`src/rtl/ahblite_decode_mux.sv`:
```
// Single-master AHB-Lite address decoder and response mux with an internal ERROR default slave.
// Optional AHB_DECODE_ERR_CAPTURE_EN adds ERR_CLR/ERR_FLAG/ERR_ADDR decode-error capture.
module ahblite_decode_mux #(
    parameter logic [3:0] S0_REGION = 4'h0,
    parameter logic [3:0] S1_REGION = 4'h2,
    parameter logic [3:0] S2_REGION = 4'h4,
    parameter logic [3:0] S3_REGION = 4'h5
) (
    input  logic         HCLK,
    input  logic         HRESETn,
    input  logic [31:0]  HADDR,
    input  logic [1:0]   HTRANS,
    output logic         HREADY,
    output logic [31:0]  HRDATA,
    output logic [1:0]   HRESP,
    output logic [3:0]   HSEL_S,
    input  logic [3:0]   HREADYOUT_S,
    input  logic [127:0] HRDATA_S,
    input  logic [7:0]   HRESP_S
`ifdef AHB_DECODE_ERR_CAPTURE_EN
    ,
    input  logic         ERR_CLR,
    output logic         ERR_FLAG,
    output logic [31:0]  ERR_ADDR
`endif
);
    localparam int NUM_SLV = 4;

    localparam logic [1:0] DS_IDLE = 2'd0;
    localparam logic [1:0] DS_ERR1 = 2'd1;
    localparam logic [1:0] DS_ERR2 = 2'd2;

    localparam logic [1:0] RESP_OKAY  = 2'b00;
    localparam logic [1:0] RESP_ERROR = 2'b01;

    logic [NUM_SLV-1:0][3:0]  region;
    logic [NUM_SLV-1:0][31:0] rdata_s;
    logic [NUM_SLV-1:0][1:0]  resp_s;
    logic [NUM_SLV:0]         dec;
    logic [NUM_SLV:0]         dsel;
    logic [1:0]               ds_state;
    logic [1:0]               ds_next;
    logic                     err_accept;

    assign region  = {S3_REGION, S2_REGION, S1_REGION, S0_REGION};
    assign rdata_s = HRDATA_S;
    assign resp_s  = HRESP_S;

    // Lowest index claims overlapping regions; the top bit is the default slave.
    always_comb begin
        dec = '0;
        for (int n = 0; n < NUM_SLV; n++)
            if (dec == '0 && HADDR[31:28] == region[n]) dec[n] = 1'b1;
        if (dec == '0) dec[NUM_SLV] = 1'b1;
    end

    assign HSEL_S     = dec[NUM_SLV-1:0];
    assign err_accept = HREADY & HTRANS[1] & dec[NUM_SLV];

    always_ff @(posedge HCLK or negedge HRESETn) begin
        if (!HRESETn)
            dsel <= '0;
        else if (HREADY)
            dsel <= dec;
    end

    // ERR2 either retires the error or chains straight into the next unmapped access.
    always_comb begin
        ds_next = ds_state;
        case (ds_state)
            DS_IDLE: if (err_accept) ds_next = DS_ERR1;
            DS_ERR1: ds_next = DS_ERR2;
            DS_ERR2: ds_next = err_accept ? DS_ERR1 : DS_IDLE;
            default: ds_next = DS_IDLE;
        endcase
    end

    always_ff @(posedge HCLK or negedge HRESETn) begin
        if (!HRESETn)
            ds_state <= DS_IDLE;
        else
            ds_state <= ds_next;
    end

    always_comb begin
        HREADY = 1'b1;
        HRDATA = '0;
        HRESP  = RESP_OKAY;
        for (int n = 0; n < NUM_SLV; n++) begin
            if (dsel[n]) begin
                HREADY = HREADYOUT_S[n];
                HRDATA = rdata_s[n];
                HRESP  = resp_s[n];
            end
        end
        if (dsel[NUM_SLV]) begin
            HREADY = (ds_state != DS_ERR1);
            HRESP  = (ds_state == DS_IDLE) ? RESP_OKAY : RESP_ERROR;
        end
    end

`ifdef AHB_DECODE_ERR_CAPTURE_EN
    // A new capture outranks a clear in the same cycle.
    always_ff @(posedge HCLK or negedge HRESETn) begin
        if (!HRESETn) begin
            ERR_FLAG <= 1'b0;
            ERR_ADDR <= '0;
        end else if (err_accept) begin
            ERR_FLAG <= 1'b1;
            ERR_ADDR <= HADDR;
        end else if (ERR_CLR) begin
            ERR_FLAG <= 1'b0;
        end
    end
`endif

    logic unused_bits;
    assign unused_bits = ^{HADDR[27:0], HTRANS[0]};

endmodule

```
`config.mk`:
```
export PLATFORM = ihp-sg13g2
export DESIGN_NAME = ahblite_decode_mux
export DESIGN_NICKNAME = d
export VERILOG_FILES = /design/src/rtl/ahblite_decode_mux.sv
export SDC_FILE = /design/constraint.sdc
export NUM_CORES = 1
export LEC_CHECK = 0
export ABC_AREA = 1
export BUFFER_PORTS_ARGS = -buffer_cell sg13g2_buf_2
export CELL_PAD_IN_SITES_DETAIL_PLACEMENT = 0
export CELL_PAD_IN_SITES_GLOBAL_PLACEMENT = 1
export CORE_MARGIN = 22
export CORE_UTILIZATION = 25
export CTS_CLUSTER_DIAMETER = 120
export DETAILED_ROUTE_END_ITERATION = 8
export MAX_ROUTING_LAYER = Metal4
export PLACE_DENSITY_LB_ADDON = 0.1
export SYNTH_ARGS = -nofsm -noshare
export SYNTH_HDL_FRONTEND = slang
export SYNTH_SLANG_ARGS = --single-unit
export TNS_END_PERCENT = 5
```
`constraint.sdc`:
```
create_clock -name HCLK -period 2.2 [get_ports HCLK]
set_clock_uncertainty 0.1 [all_clocks]
set_input_delay 0.33 -clock HCLK [delete_from_list [all_inputs] [get_ports HCLK]]
set_output_delay 0.33 -clock HCLK [all_outputs]
set_load 0.005 [all_outputs]
```
# After elaboration in Yosys (flattened, before gate mapping)
# Cells that the tools add are included.
dict set report op_classes {
  n_mux 23
  n_eq_ne 7
  n_bitwise 3
  reduce_logical 8
}
# operator count
set ops {}
lappend ops {{$mux 32} 4}
lappend ops {{$mux 1} 12}
lappend ops {{$mux 2} 6}
lappend ops {{$eq 4x3->1 const B} 2}
lappend ops {{$logic_not 4->1} 2}
lappend ops {{$pmux 2 s3} 1}
lappend ops {{$eq 4x2->1 const B} 1}
lappend ops {{$logic_not 2->1} 2}
lappend ops {{$logic_and 1x1->1} 3}
lappend ops {{$logic_not 3->1} 1}
lappend ops {{$and 1x1->1} 2}
lappend ops {{$eq 2x1->1 const B} 1}
lappend ops {{$eq 2x2->1 const B} 1}
lappend ops {{$ne 2x1->1 const B} 1}
lappend ops {{$ne 2x2->1 const B} 1}
lappend ops {{$not 1->1} 1}
dict set report word_totals {
  out_inout_bits 39
  elab_cells 43
  reg_bits 7
  input_bits 176
}

# Longest topological paths before layout
# Gate-level depths: netlist of run 1.
dict set report depth {
  depth_word 16
  depth_mapped 9
  ltp_nobuf 9
}

# Least setup slack after synthesis of run 1
# No wires, ideal clock.
dict set report synth_path {
  path_kind {input to output}
  from {input port HREADYOUT_S[0]}
  to {output port HREADY}
  t_required_ns 1.770
  stages 8
  n_path_buf 0
  arrival_time_ns 0.728
  setup_slack_ns 1.042
  path_cell_list {inv_1 -> nand3_1 -> nand2_1 -> nand2_1 -> nand2_2 -> nand2_2 -> nand2_2 -> inv_1}
}
dict set report synth_via {
  elab_chain_cells 5
}
# element line
set synth_lines {}
lappend synth_lines {{start: declaration} 17} ;# input logic [3:0] HREADYOUT_S,
lappend synth_lines {{$mux 1 (4 in series)} 90} ;# if (dsel[n]) begin
lappend synth_lines {{$mux 1} 96} ;# if (dsel[NUM_SLV]) begin
lappend synth_lines {{end: declaration} 13} ;# output logic HREADY,
# Every way passes these cells.

# Worst setup path in the final report of run 1
dict set report layout_path {
  from {register dsel[0]}
  to {output port HRESP[0]}
}
dict set report layout_via {
  elab_chain_cells 5
}
# element line
set layout_lines {}
lappend layout_lines {{start: declaration} 40} ;# logic [NUM_SLV:0] dsel;
lappend layout_lines {{start signal: assignment} 62} ;# dsel <= '0;
lappend layout_lines {{start signal: assignment} 64} ;# dsel <= dec;
lappend layout_lines {{$mux 2 (4 in series)} 90}
lappend layout_lines {{$mux 2} 96}
lappend layout_lines {{end: declaration} 15} ;# output logic [1:0] HRESP,
# Every way passes these cells.

==> impl_metrics.yaml, run 1 <==
outcome:
  status: "complete, no violations"
clock_tree:
  cts_tree: "done"
  cts_inserted_buffers: 3
  clkTransAtPathRegs_ns: 0.03
  clock-sinks: 7
  clk_latency_ns: 0.16
  cts_resized: 0
  htree_levels: 1
  cts_setup_buffers: 0
  cts_hold_buf: 0
  clockRootBuffer: "buf_4"
  cts.path.max_buffers: 2
critical_path:
  cp_slowest_cell: "buf_1"
  cp.required_ns: 1.77
  rrSetupSlack_ns: 1.12
  cp_cell_sequence: "nor2b_2 > buf_1 > nand2_1 > a22oi_1 > nand2_1 > a22oi_1 > buf_2"
  crit_type: "reg -> out"
  startpoint_type: "flip-flop"
  critical_path.max_fanout: 7
  critPathMaxStageDelay_ns: 0.24
  end_kind: "output pin"
  arrival_ns: 1.25
synthesis:
  synthTopCellsByArea: "a21o_1, a22oi_1, nand2_1, nand2_2, dfrbpq_1"
  netlist-cell-type-count: 20
  yosys_warnings: 1
  synth-seq-cells: 7
  syn_avg_cell_area_um2: 10.5
  ys_seq_area_share_pct: 11.5
  syn_area_um2: 2990
  synth_nets: 461
  synth_area_leader_cell: "a21o_1"
  postSynthCellCount: 285
  synth_top_area_share_pct: 13.6
final_layout:
  diodes: 0
  layout-drive-gt1-share_pct: 47.3
  final_common_cell: "buf_2"
  n_fill_cell: 824
  nets: 653
  mostFrequentLayoutCells: "buf_2, nand2_1, inv_1"
  syn_to_final_growth_pct: 52.5
floorplan:
  dieArea_um2: 23500
  core_um2: 11500
  io_pins: 215
  n_tap_cell: 0
  rows: 28
  die_y_um: 153
  start_util_pct: 25.9
  fp.dieW_um: 153
global_routing:
  grt_pass1_vias: 2488
  gr-total-overflow: 0
  grtUsageTotal_pct: 9.47
  grt_pass1_wl_um: 17800
  antenna_found_initial: 0
  grt_max_degree: 9
timing:
  rsz0062_at_grt: "no"
  tns_ns: 0
  max_freq_mhz: 596
  finalSetupViolCount: 0
  slew_violations: 0
  fin_crit_ns: 1.68
  drv_fanout: 0
  hold_violations: 0
  relSlewSlack_pct: 89.9
  worst_pin_slew_ns: 0.252
  fin_crit_sh_pct: 76.2
routing:
  drc: 0
  first_iter_violations: 85
  first_pass_iters: 4
  via_per_inst: 4.91
  vias: 2338
  detail-route-antenna-nets: 0
  wire_per_inst_um: 25.8
  totalWireLength_um: 12300
placement:
  gp_congestion: 0.781
  portBuffers: 185
  dpl.hpwl_um: 11000
pwr:
  leakage_nw: 452
  total_power_uw: 563
  ir_drop_mv: 3.26
  power.density_nw_per_um2: 123
hold_path:
  hold_class: "reg -> reg"
job:
  cap_violations: 0
## flip-flops by register name, indices dropped and copies added (netlist names)
signal / count
ds_state: 2
dsel: 5
## synth_stat cells (all sizes together)
| cell type | number |
|---|---|
| a21oi | 37 |
| a22oi | 35 |
| inv | 43 |
| dfrbpq | 7 |
| nor2b | 2 |
| nor3 | 1 |
| nand2b | 1 |
| nand3b | 1 |
| o21ai | 2 |
| nand3 | 8 |
| buf | 28 |
| nand2 | 83 |
| a21o | 32 |
| nor2 | 5 |
## critical path: cells and delay by family (launching register included)
family	cells	cell delay, ns
AO/OA/AOI/OAI	2	0.17
buffers and inverters	2	0.34
flip-flops	1	0.19
AND/OR/NAND/NOR	3	0.38
## per-layer routing
| layer | up-vias | track usage (%) | wire length (µm) |
|---|---|---|---|
| Metal1 | 1326 | - | - |
| Metal2 | 1000 | 16.6 | 6580 |
| Metal3 | 12 | 11.2 | 5680 |
| Metal4 | 0 | 0 | 38 |
| Metal5 | - | - | 0 |
## power breakdown
part | switching (mW) | total (mW) | internal (mW)
registers | 0.00685 | 0.191 | 0.184
logic | 0.132 | 0.289 | 0.157
clock network | 0.0306 | 0.0821 | 0.0511
total | 0.170 | 0.563 | 0.392
## logic make-up after synthesis
logic type	count (synthesis)	share of synthesized area, %
AND/OR/NAND/NOR	101	30.0
flip-flops	7	11.5
AO/OA/AOI/OAI	106	38.1
buffers and inverters	71	20.4
## stage by stage
| stage | instances | setup WS, ns | util, % | area (µm²) | hold slack, ns |
|---|---|---|---|---|---|
| 2_1_floorplan | 285 | 1.04 | - | 2990 | 0.137 |
| 5_1_grt | 476 | 0.372 | 39.6 | 4560 | 0.181 |
| 3_3_place_gp | 472 | 0.671 | 39.1 | 4510 | 0.148 |
| 3_5_place_dp | 472 | 0.638 | 39.1 | 4510 | 0.150 |
| 6_report | 476 | 0.523 | 39.6 | 4560 | 0.162 |
| 4_1_cts | 476 | 0.454 | 39.6 | 4560 | 0.160 |
## layout make-up
| type | instances | area, µm² | share of cell area [%] |
|---|---|---|---|
| repair buffers | 215 | 1900 | 41.6 |
| clock buffers | 3 | 43.5 | 0.955 |
| clock inverters | 1 | 5.44 | 0.119 |
| inverters | 43 | 234 | 5.13 |
| flip-flops and latches | 7 | 343 | 7.52 |
| multi-input cells | 207 | 2040 | 44.7 |
## worst paths after layout
path | depth (start not counted) | from | end
max | 7 | dsel[0] | HRESP[0]
min | 1 | ds_state[1] | ds_state[1]
max reg2reg | 7 | dsel[2] | dsel[3]
min reg2reg | 1 | ds_state[1] | ds_state[1]
max in group asynchronous | 1 | HRESETn | dsel[1]
min in group asynchronous | 1 | HRESETn | dsel[0]
No activity file was read; power rests on OpenSTA's default activity.
==> run 2, diff against run 1 <==
--- a/config.mk
+++ b/config.mk
@@ -5,12 +5,12 @@
 export SDC_FILE = /design/constraint.sdc
 export NUM_CORES = 1
 export LEC_CHECK = 0
-export ABC_AREA = 1
+export ABC_AREA = 0
 export BUFFER_PORTS_ARGS = -buffer_cell sg13g2_buf_2
 export CELL_PAD_IN_SITES_DETAIL_PLACEMENT = 0
 export CELL_PAD_IN_SITES_GLOBAL_PLACEMENT = 1
 export CORE_MARGIN = 22
-export CORE_UTILIZATION = 25
+export CORE_UTILIZATION = 23
 export CTS_CLUSTER_DIAMETER = 120
 export DETAILED_ROUTE_END_ITERATION = 8
 export MAX_ROUTING_LAYER = Metal4
==> constraint.sdc (replaced) <==
create_clock -name HCLK -period 1.6 [get_ports HCLK]
set_clock_uncertainty 0.1 [all_clocks]
set_input_delay 0.24 -clock HCLK [delete_from_list [all_inputs] [get_ports HCLK]]
set_output_delay 0.24 -clock HCLK [all_outputs]
set_load 0.005 [all_outputs]
==> run 2 against run 1 <==
Compared with the run above: global-route usage shrank 0.24 points; hold slack worse by 0.030 ns; highest routed layer unchanged; flip-flop and latch count unchanged; first-iteration DRC count rose by 16%; synthesized area shrank 6.9%; clock power rose by 34%; critical path type unchanged; die area grew 0.88%; worst setup slack worse by 0.38 ns.
==> impl_metrics.yaml, run 2 <==
outcome:
  status: "complete, no violations"
synthesis:
  synth_most_common_cell: "o21ai_1"
  yosys_warnings: 1
  netlist-cell-type-count: 20
  synth_area_leader_cell: "mux2_1"
  synth_top_area_share_pct: 22.2
  synth-seq-cells: 7
  ys_top_cells_by_count: "o21ai_1, nand2_1, nor2b_1"
  syn_avg_cell_area_um2: 11.4
  synth_ff_type: "dfrbpq_1"
  postSynthCellCount: 245
  synth_nets: 421
  ys_seq_area_share_pct: 12.3
  synthTopCellsByArea: "mux2_1, a22oi_1, o21ai_1, dfrbpq_1, nor2b_1"
  syn_area_um2: 2790
timing:
  slew_violations: 0
  finalSetupViolCount: 0
  relSlewSlack_pct: 91.4
  worst_pin_slew_ns: 0.217
  fin_crit_sh_pct: 91.2
  fin_crit_ns: 1.46
  max_freq_mhz: 685
  tns_ns: 0
  hold_violations: 0
  rsz0062_at_grt: "no"
  drv_fanout: 0
final_layout:
  syn_to_final_growth_pct: 65.1
  nets: 622
  instances_no_fill: 445
  mostFrequentLayoutCells: "buf_2, o21ai_1, nand2_1"
  diodes: 0
  layout-drive-gt1-share_pct: 45.4
  regMostFlops: "dsel"
  largest_reg_flops: 5
  reg.largest.list: "dsel (5), ds_state (2)"
  final_common_cell: "buf_2"
  fin_area_um2: 4600
  n_fill_cell: 824
critical_path:
  critical_path.max_fanout: 7
  worstRegToRegCells: 5
  arrival_ns: 1.12
  crit_type: "reg -> out"
  startpoint_type: "flip-flop"
  cp.required_ns: 1.26
  rrSetupSlack_ns: 0.33
  end_kind: "output pin"
pwr:
  ir_drop_mv: 5.43
  leakage_nw: 456
  total_power_uw: 802
  power.density_nw_per_um2: 174
routing:
  drt-metal2-wl_um: 6190
  first_pass_iters: 4
  wire_per_inst_um: 27.1
  drc: 0
  detail-route-antenna-nets: 0
  via_per_inst: 4.99
  maxUsedRoutingLayer: "Metal4"
  dr_wl_metal3_um: 5790
  vias: 2222
  totalWireLength_um: 12000
  first_iter_violations: 99
  wl_metal4_um: 54
clock_tree:
  clk_latency_ns: 0.16
  clockRootBuffer: "buf_4"
  htree_levels: 1
  cts_tree: "done"
  cts_resized: 0
  cts_inserted_buffers: 3
  clock-sinks: 7
  cts.path.max_buffers: 2
  clkTransAtPathRegs_ns: 0.03
  cts_setup_buffers: 0
  cts_hold_buf: 0
floorplan:
  fp.dieW_um: 154
  rows: 28
  dieArea_um2: 23700
  io_pins: 215
  die_y_um: 154
  n_tap_cell: 0
  start_util_pct: 23.9
  core_um2: 11600
global_routing:
  grtUsageTotal_pct: 9.23
  antenna_found_initial: 0
  gr-total-overflow: 0
  grt_max_degree: 9
  grt_pass1_wl_um: 17300
  grt_pass1_vias: 2459
placement:
  place_area_um2: 4540
  dpl.hpwl_um: 11000
  portBuffers: 185
  gp_congestion: 0.778
  dp.cells: 441
hold_path:
  whs_path_depth: 3
  hold_class: "in -> reg"
job:
  cap_violations: 0
## run 2: report_power, final
part | switching [mW] | internal [mW]
clock network | 0.0394 | 0.0702
registers | 0.00972 | 0.251
logic | 0.173 | 0.259
## run 2: cells by family after synthesis
family | count (synthesis) | share of synthesized area (%)
simple gates | 89 | 26.7
compound gates | 80 | 28.7
buf+inv | 35 | 10.2
mux | 34 | 22.2
flops | 7 | 12.3
## run 2: layout make-up
class / instances / area, µm² / area share (%)
multi-input cells: 203 / 2160 / 46.9
repair buffers: 224 / 2010 / 43.7
flip-flops and latches: 7 / 343 / 7.46
clock buffers: 3 / 43.5 / 0.947
inverters: 7 / 38.1 / 0.828
clock inverters: 1 / 5.44 / 0.118
## run 2: per-layer routing
| metal | up-vias | track usage, % |
|---|---|---|
| Metal1 | 1267 | - |
| Metal4 | 0 | 0 |
| Metal2 | 953 | 15.7 |
| Metal3 | 2 | 11.3 |
| Metal5 | - | - |
## run 2: critical path: stages, from the launching register on
cell and delay (ns):
dfrbpq_1 0.23, buf_1 0.16, buf_1 0.14, a22oi_1 0.09, o21ai_1 0.13, mux2_1 0.13, buf_2 0.08
## run 2: stage by stage
stage,hold slack (ns),utilization [%],setup WS [ns]
2_1_floorplan,0.146,-,0.503
3_3_place_gp,0.161,39.1,0.269
3_5_place_dp,0.164,39.1,0.252
4_1_cts,0.130,39.5,0.0670
5_1_grt,0.137,39.5,0.00765
6_report,0.132,39.5,0.140
## run 2: final timing paths
| path | end | startpoint |
|---|---|---|
| max in group asynchronous | ds_state[1] | HRESETn |
| hold reg to reg | ds_state[1] | ds_state[1] |
| setup reg to reg | dsel[1] | dsel[0] |
| min in group asynchronous | dsel[3] | HRESETn |
| hold / removal | ds_state[0] | HTRANS[1] |
| setup / recovery | HRDATA[22] | dsel[1] |
